$ cat src/rtl/ps2_scancode_decoder.sv
// ps2_scancode_decoder
// Consumer stage behind ps2_keyboard. It pops one byte per 3 cycles from the
// receiver FIFO and decodes PS/2 set-2 make, break (F0) and extended (E0)
// sequences. It tracks the single held key, flags typematic repeats, and
// reports each event with a registered code, ASCII and a one-cycle strobe.
//
// Ports:
//   clk, rst      system clock, asynchronous active-high reset
//   data, ready   FIFO head byte and FIFO non-empty flag
//   overflow      FIFO overflow flag, captured sticky into err_overflow
//   nextdata_n    active-low pop request, low for one cycle per byte
//   key_code      scan code of the last event
//   key_ext       last event carried the E0 prefix
//   key_ascii     ASCII of key_code, 0x00 for extended/unmapped codes
//   key_valid     a key is currently held
//   key_event     one-cycle strobe when the event outputs update
//   key_break     last event was a release
//   key_repeat    last event was a typematic repeat
//   press_cnt     distinct key presses, modulo 256
//   err_overflow  sticky overflow flag
module ps2_scancode_decoder (
    input  logic       clk,
    input  logic       rst,
    input  logic [7:0] data,
    input  logic       ready,
    input  logic       overflow,
    output logic       nextdata_n,
    output logic [7:0] key_code,
    output logic       key_ext,
    output logic [7:0] key_ascii,
    output logic       key_valid,
    output logic       key_event,
    output logic       key_break,
    output logic       key_repeat,
    output logic [7:0] press_cnt,
    output logic       err_overflow
);
    typedef enum logic [1:0] {IDLE, POP, DECODE} state_t;

    state_t     state_q;
    logic [7:0] byte_q;
    logic       brk_pend_q, ext_pend_q;
    logic [7:0] held_code_q;
    logic       held_ext_q;
    logic       nextdata_n_q;
    logic [7:0] key_code_q, key_ascii_q, press_cnt_q;
    logic       key_ext_q, key_valid_q, key_event_q;
    logic       key_break_q, key_repeat_q, err_overflow_q;

    logic [7:0] ascii_d;
    logic       hit_d;

    // Non-extended set-2 code to ASCII.
    always_comb begin
        ascii_d = 8'h00;
        case (byte_q)
            8'h1C: ascii_d = 8'h61; 8'h32: ascii_d = 8'h62; 8'h21: ascii_d = 8'h63;
            8'h23: ascii_d = 8'h64; 8'h24: ascii_d = 8'h65; 8'h2B: ascii_d = 8'h66;
            8'h34: ascii_d = 8'h67; 8'h33: ascii_d = 8'h68; 8'h43: ascii_d = 8'h69;
            8'h3B: ascii_d = 8'h6A; 8'h42: ascii_d = 8'h6B; 8'h4B: ascii_d = 8'h6C;
            8'h3A: ascii_d = 8'h6D; 8'h31: ascii_d = 8'h6E; 8'h44: ascii_d = 8'h6F;
            8'h4D: ascii_d = 8'h70; 8'h15: ascii_d = 8'h71; 8'h2D: ascii_d = 8'h72;
            8'h1B: ascii_d = 8'h73; 8'h2C: ascii_d = 8'h74; 8'h3C: ascii_d = 8'h75;
            8'h2A: ascii_d = 8'h76; 8'h1D: ascii_d = 8'h77; 8'h22: ascii_d = 8'h78;
            8'h35: ascii_d = 8'h79; 8'h1A: ascii_d = 8'h7A;
            8'h45: ascii_d = 8'h30; 8'h16: ascii_d = 8'h31; 8'h1E: ascii_d = 8'h32;
            8'h26: ascii_d = 8'h33; 8'h25: ascii_d = 8'h34; 8'h2E: ascii_d = 8'h35;
            8'h36: ascii_d = 8'h36; 8'h3D: ascii_d = 8'h37; 8'h3E: ascii_d = 8'h38;
            8'h46: ascii_d = 8'h39;
            8'h29: ascii_d = 8'h20; 8'h5A: ascii_d = 8'h0D;
            default: ascii_d = 8'h00;
        endcase
    end

    // Current byte (with its pending E0) names the held key.
    assign hit_d = key_valid_q && (byte_q == held_code_q) && (ext_pend_q == held_ext_q);

    always_ff @(posedge clk or posedge rst) begin
        if (rst) begin
            state_q        <= IDLE;
            byte_q         <= 8'h00;
            brk_pend_q     <= 1'b0;
            ext_pend_q     <= 1'b0;
            held_code_q    <= 8'h00;
            held_ext_q     <= 1'b0;
            nextdata_n_q   <= 1'b1;
            key_code_q     <= 8'h00;
            key_ascii_q    <= 8'h00;
            press_cnt_q    <= 8'h00;
            key_ext_q      <= 1'b0;
            key_valid_q    <= 1'b0;
            key_event_q    <= 1'b0;
            key_break_q    <= 1'b0;
            key_repeat_q   <= 1'b0;
            err_overflow_q <= 1'b0;
        end else begin
            key_event_q <= 1'b0;
            if (overflow) err_overflow_q <= 1'b1;
            case (state_q)
                IDLE: begin
                    if (ready) begin
                        byte_q  <= data;
                        state_q <= POP;
                    end
                end
                POP: begin
                    nextdata_n_q <= 1'b0;
                    state_q      <= DECODE;
                end
                DECODE: begin
                    nextdata_n_q <= 1'b1;
                    state_q      <= IDLE;
                    if (byte_q == 8'hF0) begin
                        brk_pend_q <= 1'b1;
                    end else if (byte_q == 8'hE0) begin
                        ext_pend_q <= 1'b1;
                    end else begin
                        key_event_q <= 1'b1;
                        key_code_q  <= byte_q;
                        key_ext_q   <= ext_pend_q;
                        key_ascii_q <= ext_pend_q ? 8'h00 : ascii_d;
                        brk_pend_q  <= 1'b0;
                        ext_pend_q  <= 1'b0;
                        if (brk_pend_q) begin
                            // Release of a non-held key leaves the held key alone.
                            key_break_q  <= 1'b1;
                            key_repeat_q <= 1'b0;
                            if (hit_d) key_valid_q <= 1'b0;
                        end else if (hit_d) begin
                            key_break_q  <= 1'b0;
                            key_repeat_q <= 1'b1;
                        end else begin
                            held_code_q  <= byte_q;
                            held_ext_q   <= ext_pend_q;
                            key_valid_q  <= 1'b1;
                            press_cnt_q  <= press_cnt_q + 8'd1;
                            key_break_q  <= 1'b0;
                            key_repeat_q <= 1'b0;
                        end
                    end
                end
                default: state_q <= IDLE;
            endcase
        end
    end

    assign nextdata_n   = nextdata_n_q;
    assign key_code     = key_code_q;
    assign key_ext      = key_ext_q;
    assign key_ascii    = key_ascii_q;
    assign key_valid    = key_valid_q;
    assign key_event    = key_event_q;
    assign key_break    = key_break_q;
    assign key_repeat   = key_repeat_q;
    assign press_cnt    = press_cnt_q;
    assign err_overflow = err_overflow_q;
endmodule

$ cat config.mk
export PLATFORM = ihp-sg13g2
export DESIGN_NAME = ps2_scancode_decoder
export DESIGN_NICKNAME = d
export VERILOG_FILES = /design/src/rtl/ps2_scancode_decoder.sv
export SDC_FILE = /design/constraint.sdc
export NUM_CORES = 1
export LEC_CHECK = 0
export ABC_CLOCK_PERIOD_IN_PS = 1000
export BUFFER_PORTS_ARGS = -buffer_cell sg13g2_buf_1
export CAP_MARGIN = 5
export CORE_ASPECT_RATIO = 1.2
export CORE_MARGIN = 20
export CORE_UTILIZATION = 25
export DETAILED_ROUTE_END_ITERATION = 10
export PLACE_DENSITY_LB_ADDON = 0.08
export SLEW_MARGIN = 5
export SYNTH_ARGS = -nofsm -noshare
export SYNTH_HDL_FRONTEND = slang
export SYNTH_SLANG_ARGS = --single-unit
$ cat constraint.sdc
create_clock -name clk -period 1 [get_ports clk]
set_input_delay 0 -clock clk [delete_from_list [all_inputs] [get_ports clk]]
set_output_delay 0 -clock clk [all_outputs]
set_load 0.1 [all_outputs]
==> impl_metrics.yaml, run 1 <==
global_route:
  grt_pass1_wl_mm: 18.40
  grt_max_degree: 9
  grt_pass1_vias: 2761
  overflow: 0
  track_usage_pct: 5.100
  antenna_found_initial: 0
sta:
  drv_fanout: 0
  finalSetupViolations: 37
  min_period_ns: 1.149
  finalClockSkew_ns: 0.004666
  slew_viol_final: 0
  post-route-period-util_pct: 114.9
  slew_headroom_pct: 83.07
  final_hold_viol_count: 0
  max_freq_mhz: 870.3
  rsz0062_at_grt: "true"
  worstMarginPinSlew_ns: 0.4244
  finalWorstSetupSlack_ns: -0.1490
power_and_ir_drop:
  ir_drop_uv: 9444
  power.density_nw_per_um2: 1306
  p_leak_nw: 773.2
  total_power_mw: 8.977
synthesis:
  avgSynthCellArea_sq_um: 16.85
  synth_xor_area_share_pct: 5.366
  synth.cell_area_sq_um: 4870
  synthTopCellsByArea: "dfrbpq_1 (51%), o21ai_1 (7.3%), mux2_1 (5.6%)"
  synth_compound_area_share_pct: 14.33
  synth_ff_type: "dfrbpq_1"
  synth_seq_cells: 51
  synth_comb_area_leader: "simple AND/OR/NAND/NOR gates"
  ys_seq_area_share_pct: 51.31
  syn_nets: 301
  synth_simple_gate_area_share_pct: 18.11
  synth_top_area_share_pct: 51.31
  yosysWarnings: 1
  postSynthCellCount: 289
  yosysTopAreaCell: "dfrbpq_1"
  yosysUniqueCellTypes: 31
  muxShareOfSynthArea_pct: 5.589
setup_path:
  cp.arrival_ns: 1.21
  cp-end-kind: "flop"
  crit_type: "flop to flop"
  path_max_fanout: 7
  cp-startpoint: "byte_q[3]"
  startpoint_type: "flop"
  cp_data_required_time_ns: 1.06
  r2r_start: "byte_q[3]"
clocking:
  cts_made_buffers: 9
  numClockSinks: 51
  clockBufferDepth: 2
  clk_pin_slew_worst_paths_ns: 0.03
  root_buffer: "buf_8"
  cts_tree: "done"
  h-tree-depth: 3
  insertion_delay_ns: 0.18
route:
  drt_wl_total_mm: 11.84
  wl_metal4_microns: 107
  drt_first_pass_iters: 4
  drt_iter0_drc: 61
  drc: 0
  routed_via_density: 5.614
  wl_metal2_mm: 6.307
  via_count: 2571
  antenna_left: 0
  wl_metal3_mm: 5.420
  wire_per_inst_microns: 25.84
flow_run:
  maxCapViolCount: 0
placed_design:
  placed_area_sq_um: 6006
  dp_slack_ns: -0.2202
  dp_cells: 424
  finalWeightedCongestion: 0.5003
  io_buffers: 41
  place_hpwl_mm: 9.302
floorplan:
  die_x_microns: 167.4
  io_pins: 43
  fp.dieArea_sq_um: 32290
  initial_utilization_pct: 25.97
  core_sq_um: 18750
  tap_cells: 0
  core.rowCount: 39
  dieHeight_microns: 192.9
status:
  failed_checks: "setup timing"
  status: "finished with violations"
layout:
  final_cells: 458
  fin_area_sq_um: 6873
  drive_above_1_share_pct: 24.24
  nNetsFinal: 467
  area_growth_pct: 41.13
  final_util_pct: 36.65
  fillers: 1264
  diodes: 0
hold_path:
  worstHoldStart: "data[6]"
  hp-class: "primary input to flop"
-- worst max-delay path, cell delays in order (launching register included) --
cell      delay [ns]
dfrbpq_2        0.20
xor2_1          0.11
nor4_2          0.18
nand4_1         0.17
and3_2          0.18
buf_1           0.09
xor2_1          0.09
-- stage by stage --
stage | setup TNS, ns | hold WS [ns]
detailed placement | -4.765 | 0.1635
CTS | -3.068 | 0.003806
floorplan | -0.8470 | 0.09557
global route | -5.068 | 0.006138
finish | -2.410 | 0.01555
global placement | -5.585 | 0.1654
-- cells in the final DEF (no fill, tap or decap), types with 6 or more instances in the layout --
cell type and instances:
buf_1 117, dfrbpq_1 42, o21ai_1 39, buf_2 28, nand2_1 21, buf_8 20, mux2_1 15, a22oi_1 15
nand2_2 12, inv_1 12, nor2_1 11, xor2_1 10, a21oi_1 9, dfrbpq_2 9, xnor2_1 8, nand3_1 8
nand2b_1 7, dlygate4sd3_1 7, buf_4 7, nand2b_2 6, or2_1 6
-- cells in the mapped netlist, types with 2 or more instances --
cell type,n
buf_2,3
dfrbpq_1,51
nand3_1,8
a21oi_1,11
o21ai_1,39
mux2_1,15
xor2_1,10
or2_1,6
nor3_1,7
a22oi_1,15
nand2b_1,12
inv_1,14
buf_1,13
xnor2_1,8
a21o_1,3
nand2_1,33
nand4_1,5
nor2b_1,5
a221oi_1,3
nor4_2,2
nor2_1,15
buf_4,2
-- kinds of logic (layout without fill, tap and decap cells) --
family                 Yosys count  after routing
XOR/XNOR                        18             18
multiplexers                    15             15
other                            1              1
buffers and inverters           33            202
flip-flops                      51             51
AO/OA/AOI/OAI                   71             71
AND/OR/NAND/NOR                100            100
-- flip-flops by register name, summed over array words and instances, names as in the netlist, 2 cells and up --
name         flops
press_cnt        8
key_code         8
key_ascii        7
held_code_q      8
byte_q           8
state_q          2
-- cell type report --
| class | instances | area (sq um) | area share (%) |
|---|---|---|---|
| inverter | 14 | 96.16 | 1.399 |
| clock buffer | 9 | 212.3 | 3.089 |
| sequential | 51 | 2515 | 36.59 |
| multi-input combinational | 204 | 2255 | 32.81 |
| tie | 1 | 7.258 | 0.1056 |
| timing repair buffer | 174 | 1760 | 25.61 |
| clock inverter | 5 | 27.22 | 0.3960 |
-- layer usage --
| metal | up-vias | GRT usage (%) | share of wire [%] |
|---|---|---|---|
| Metal5 | - | 0 | 0 |
| Metal2 | 1173 | 12.51 | 53 |
| Metal1 | 1377 | - | - |
| Metal4 | 0 | 0 | 0.90 |
| Metal3 | 21 | 8.408 | 46 |
-- what timing repair did --
| action | 4_1_cts | 5_1_grt |
|---|---|---|
| pin swaps | 23 | 20 |
| cloned | 0 | 0 |
| gates resized for setup | 45 | 33 |
| hold endpoints to repair | 7 | 0 |
| setup buffers | 7 | 10 |
| hold buffers | 7 | 0 |
| setup endpoints to repair | 40 | 40 |
-- worst paths after layout --
path | end | slack, ns | depth (start not counted)
max in group asynchronous | key_ascii[4] | 0.57 | 3
max | press_cnt[1] | -0.15 | 6
max reg2reg | press_cnt[1] | -0.15 | 6
min in group asynchronous | err_overflow | 0.12 | 2
min reg2reg | press_cnt[7] | 0.28 | 1
min | byte_q[6] | 0.02 | 2
-- power breakdown --
group	internal, mW	switching (mW)
registers	3.66	0.295
clock network	0.678	0.526
logic	1.38	2.44
total	5.72	3.26
Power figures use the tool's default switching activity.
==> inputs of run 2 (changes only) <==
- CELL_PAD_IN_SITES_DETAIL_PLACEMENT: not set -> 1
- CELL_PAD_IN_SITES_GLOBAL_PLACEMENT: not set -> 1
==> run 2 against run 1 <==
Net effect:
- the flow still finishes with violations (setup timing)
- global-route usage up 0.26 points
- worst hold slack about the same
- count of clock-buffer cells in the layout did not move
- fmax rose by 4.5%
- non-clock buffer count down 1
- setup slack improved by 0.050 ns
- critical path depth up 2
- combinational power down 1%
- sequential power is essentially flat
- clock power barely moved
- via count fell by 1.8%
- highest routed layer unchanged
==> impl_metrics.yaml, run 2 (synthesis results as in run 1) <==
global_route:
  overflow: 0
  grt_max_degree: 9
  antenna_found_initial: 0
  grt_pass1_wl_mm: 19.15
  track_usage_pct: 5.361
  grt_pass1_vias: 2889
layout:
  final_common_cell: "buf_1"
  area_growth_pct: 39.23
  nNetsFinal: 466
  drive_above_1_share_pct: 22.32
  final_util_pct: 36.16
  final_cell_mix: "buf_1 (116), dfrbpq_1 (43), o21ai_1 (39)"
  fin_area_sq_um: 6780
  diodes: 0
  fillers: 1356
route:
  wl_metal3_mm: 5.492
  antenna_left: 0
  drc: 0
  drt_iter0_drc: 79
  drt_wl_total_mm: 12.29
  wire_per_inst_microns: 26.89
  wl_metal4_microns: 39
  via_count: 2526
  drt_first_pass_iters: 4
  routed_via_density: 5.527
  wl_metal2_mm: 6.758
floorplan:
  io_pins: 43
  fp.dieArea_sq_um: 32290
  tap_cells: 0
  dieHeight_microns: 192.9
  core.rowCount: 39
  core_sq_um: 18750
  initial_utilization_pct: 25.97
  die_x_microns: 167.4
hold_path:
  hp-class: "primary input to flop"
  worstHoldStart: "data[6]"
setup_path:
  cp-endpoint: "key_ascii[1]"
  crit_type: "flop to flop"
  worstRegToRegCells: 8
  reg2reg_to: "key_ascii[1]"
  cp-startpoint: "byte_q[2]"
  path_max_fanout: 7
  cp_data_required_time_ns: 1.05
  r2r_start: "byte_q[2]"
  startpoint_type: "flop"
  cp.arrival_ns: 1.15
  cp-end-kind: "flop"
  r2r_setup_slack_ns: -0.1
power_and_ir_drop:
  power.density_nw_per_um2: 1317
  ir_drop_uv: 12650
  p_leak_nw: 750.8
sta:
  min_period_ns: 1.099
  slew_headroom_pct: 82.87
  max_freq_mhz: 909.7
  finalClockSkew_ns: 0.004202
  final_hold_viol_count: 0
  finalWorstSetupSlack_ns: -0.09928
  worstMarginPinSlew_ns: 0.4295
  slew_viol_final: 0
  tns_ns: -2.384
  rsz0062_at_grt: "true"
  post-route-period-util_pct: 109.9
  finalSetupViolations: 36
  drv_fanout: 0
placed_design:
  place_hpwl_mm: 9.961
  finalWeightedCongestion: 0.4872
  placed_area_sq_um: 6124
  io_buffers: 41
clocking:
  clockBufferDepth: 2
  insertion_delay_ns: 0.18
  cts_tree: "done"
  clk_pin_slew_worst_paths_ns: 0.03
  root_buffer: "buf_8"
  h-tree-depth: 3
  cts_made_buffers: 9
  numClockSinks: 51
status:
  status: "finished with violations"
  failed_checks: "setup timing"
flow_run:
  maxCapViolCount: 0
==> run 2: how the worst min path moves through the flow <==
stage | end | slack [ns] | cells past startpoint
global route | byte_q[6] | 0.003 | 2
detailed placement | byte_q[3] | 0.16 | 3
CTS | byte_q[6] | 0.002 | 2
global placement | byte_q[3] | 0.16 | 3
finish | byte_q[6] | 0.02 | 2
floorplan | byte_q[0] | 0.1 | 2
==> run 2: power breakdown <==
group          internal (mW)  total [mW]  switching [mW]
registers               3.66        3.95           0.288
logic                   1.34        3.77            2.44
clock network          0.678        1.21           0.530
==> run 2: metal layers <==
metal | GRT usage, % | share of wire (%)
Metal4 | 0 | 0.32
Metal3 | 8.483 | 45
Metal2 | 13.63 | 55
Metal5 | 0 | 0
==> run 2: final cells by class <==
type / count / area [sq um] / share of cell area (%)
tie: 1 / 7.258 / 0.1070
timing repair buffer: 173 / 1695 / 24.99
clock buffer: 9 / 212.3 / 3.131
multi-input combinational: 204 / 2228 / 32.86
clock inverter: 5 / 27.22 / 0.4014
sequential: 51 / 2513 / 37.06
inverter: 14 / 97.98 / 1.445
==> run 2: stage by stage <==
stage | setup WS [ns] | std cells | hold WS (ns) | total power [mW]
after detailed placement | -0.2104 | 432 | 0.1622 | 7.551
final | -0.09928 | 457 | 0.01510 | 8.927
after global routing | -0.2056 | 457 | 0.003186 | 9.388
after floorplan | -0.1397 | 289 | 0.09557 | 6.369
after global placement | -0.1930 | 432 | 0.1639 | 7.537
after CTS | -0.1188 | 457 | 0.001940 | 8.985
==> run 2: repair_timing <==
item / CTS / global route
hold buffers: 8 / 0
endpoints found under the setup margin: 39 / 40
endpoints found under the hold margin: 8 / 0
resized for setup: 47 / 14
pin swaps: 19 / 8
gates cloned: 0 / 0
setup buffers: 3 / 0
==> run 2: worst max-delay path, stage by stage (launching register included) <==
cell      delay, ns
dfrbpq_2       0.19
buf_8          0.08
nand2b_2       0.10
nor4_2         0.16
nand2b_2       0.16
buf_8          0.09
buf_16         0.07
a22oi_1        0.06
o21ai_1        0.05
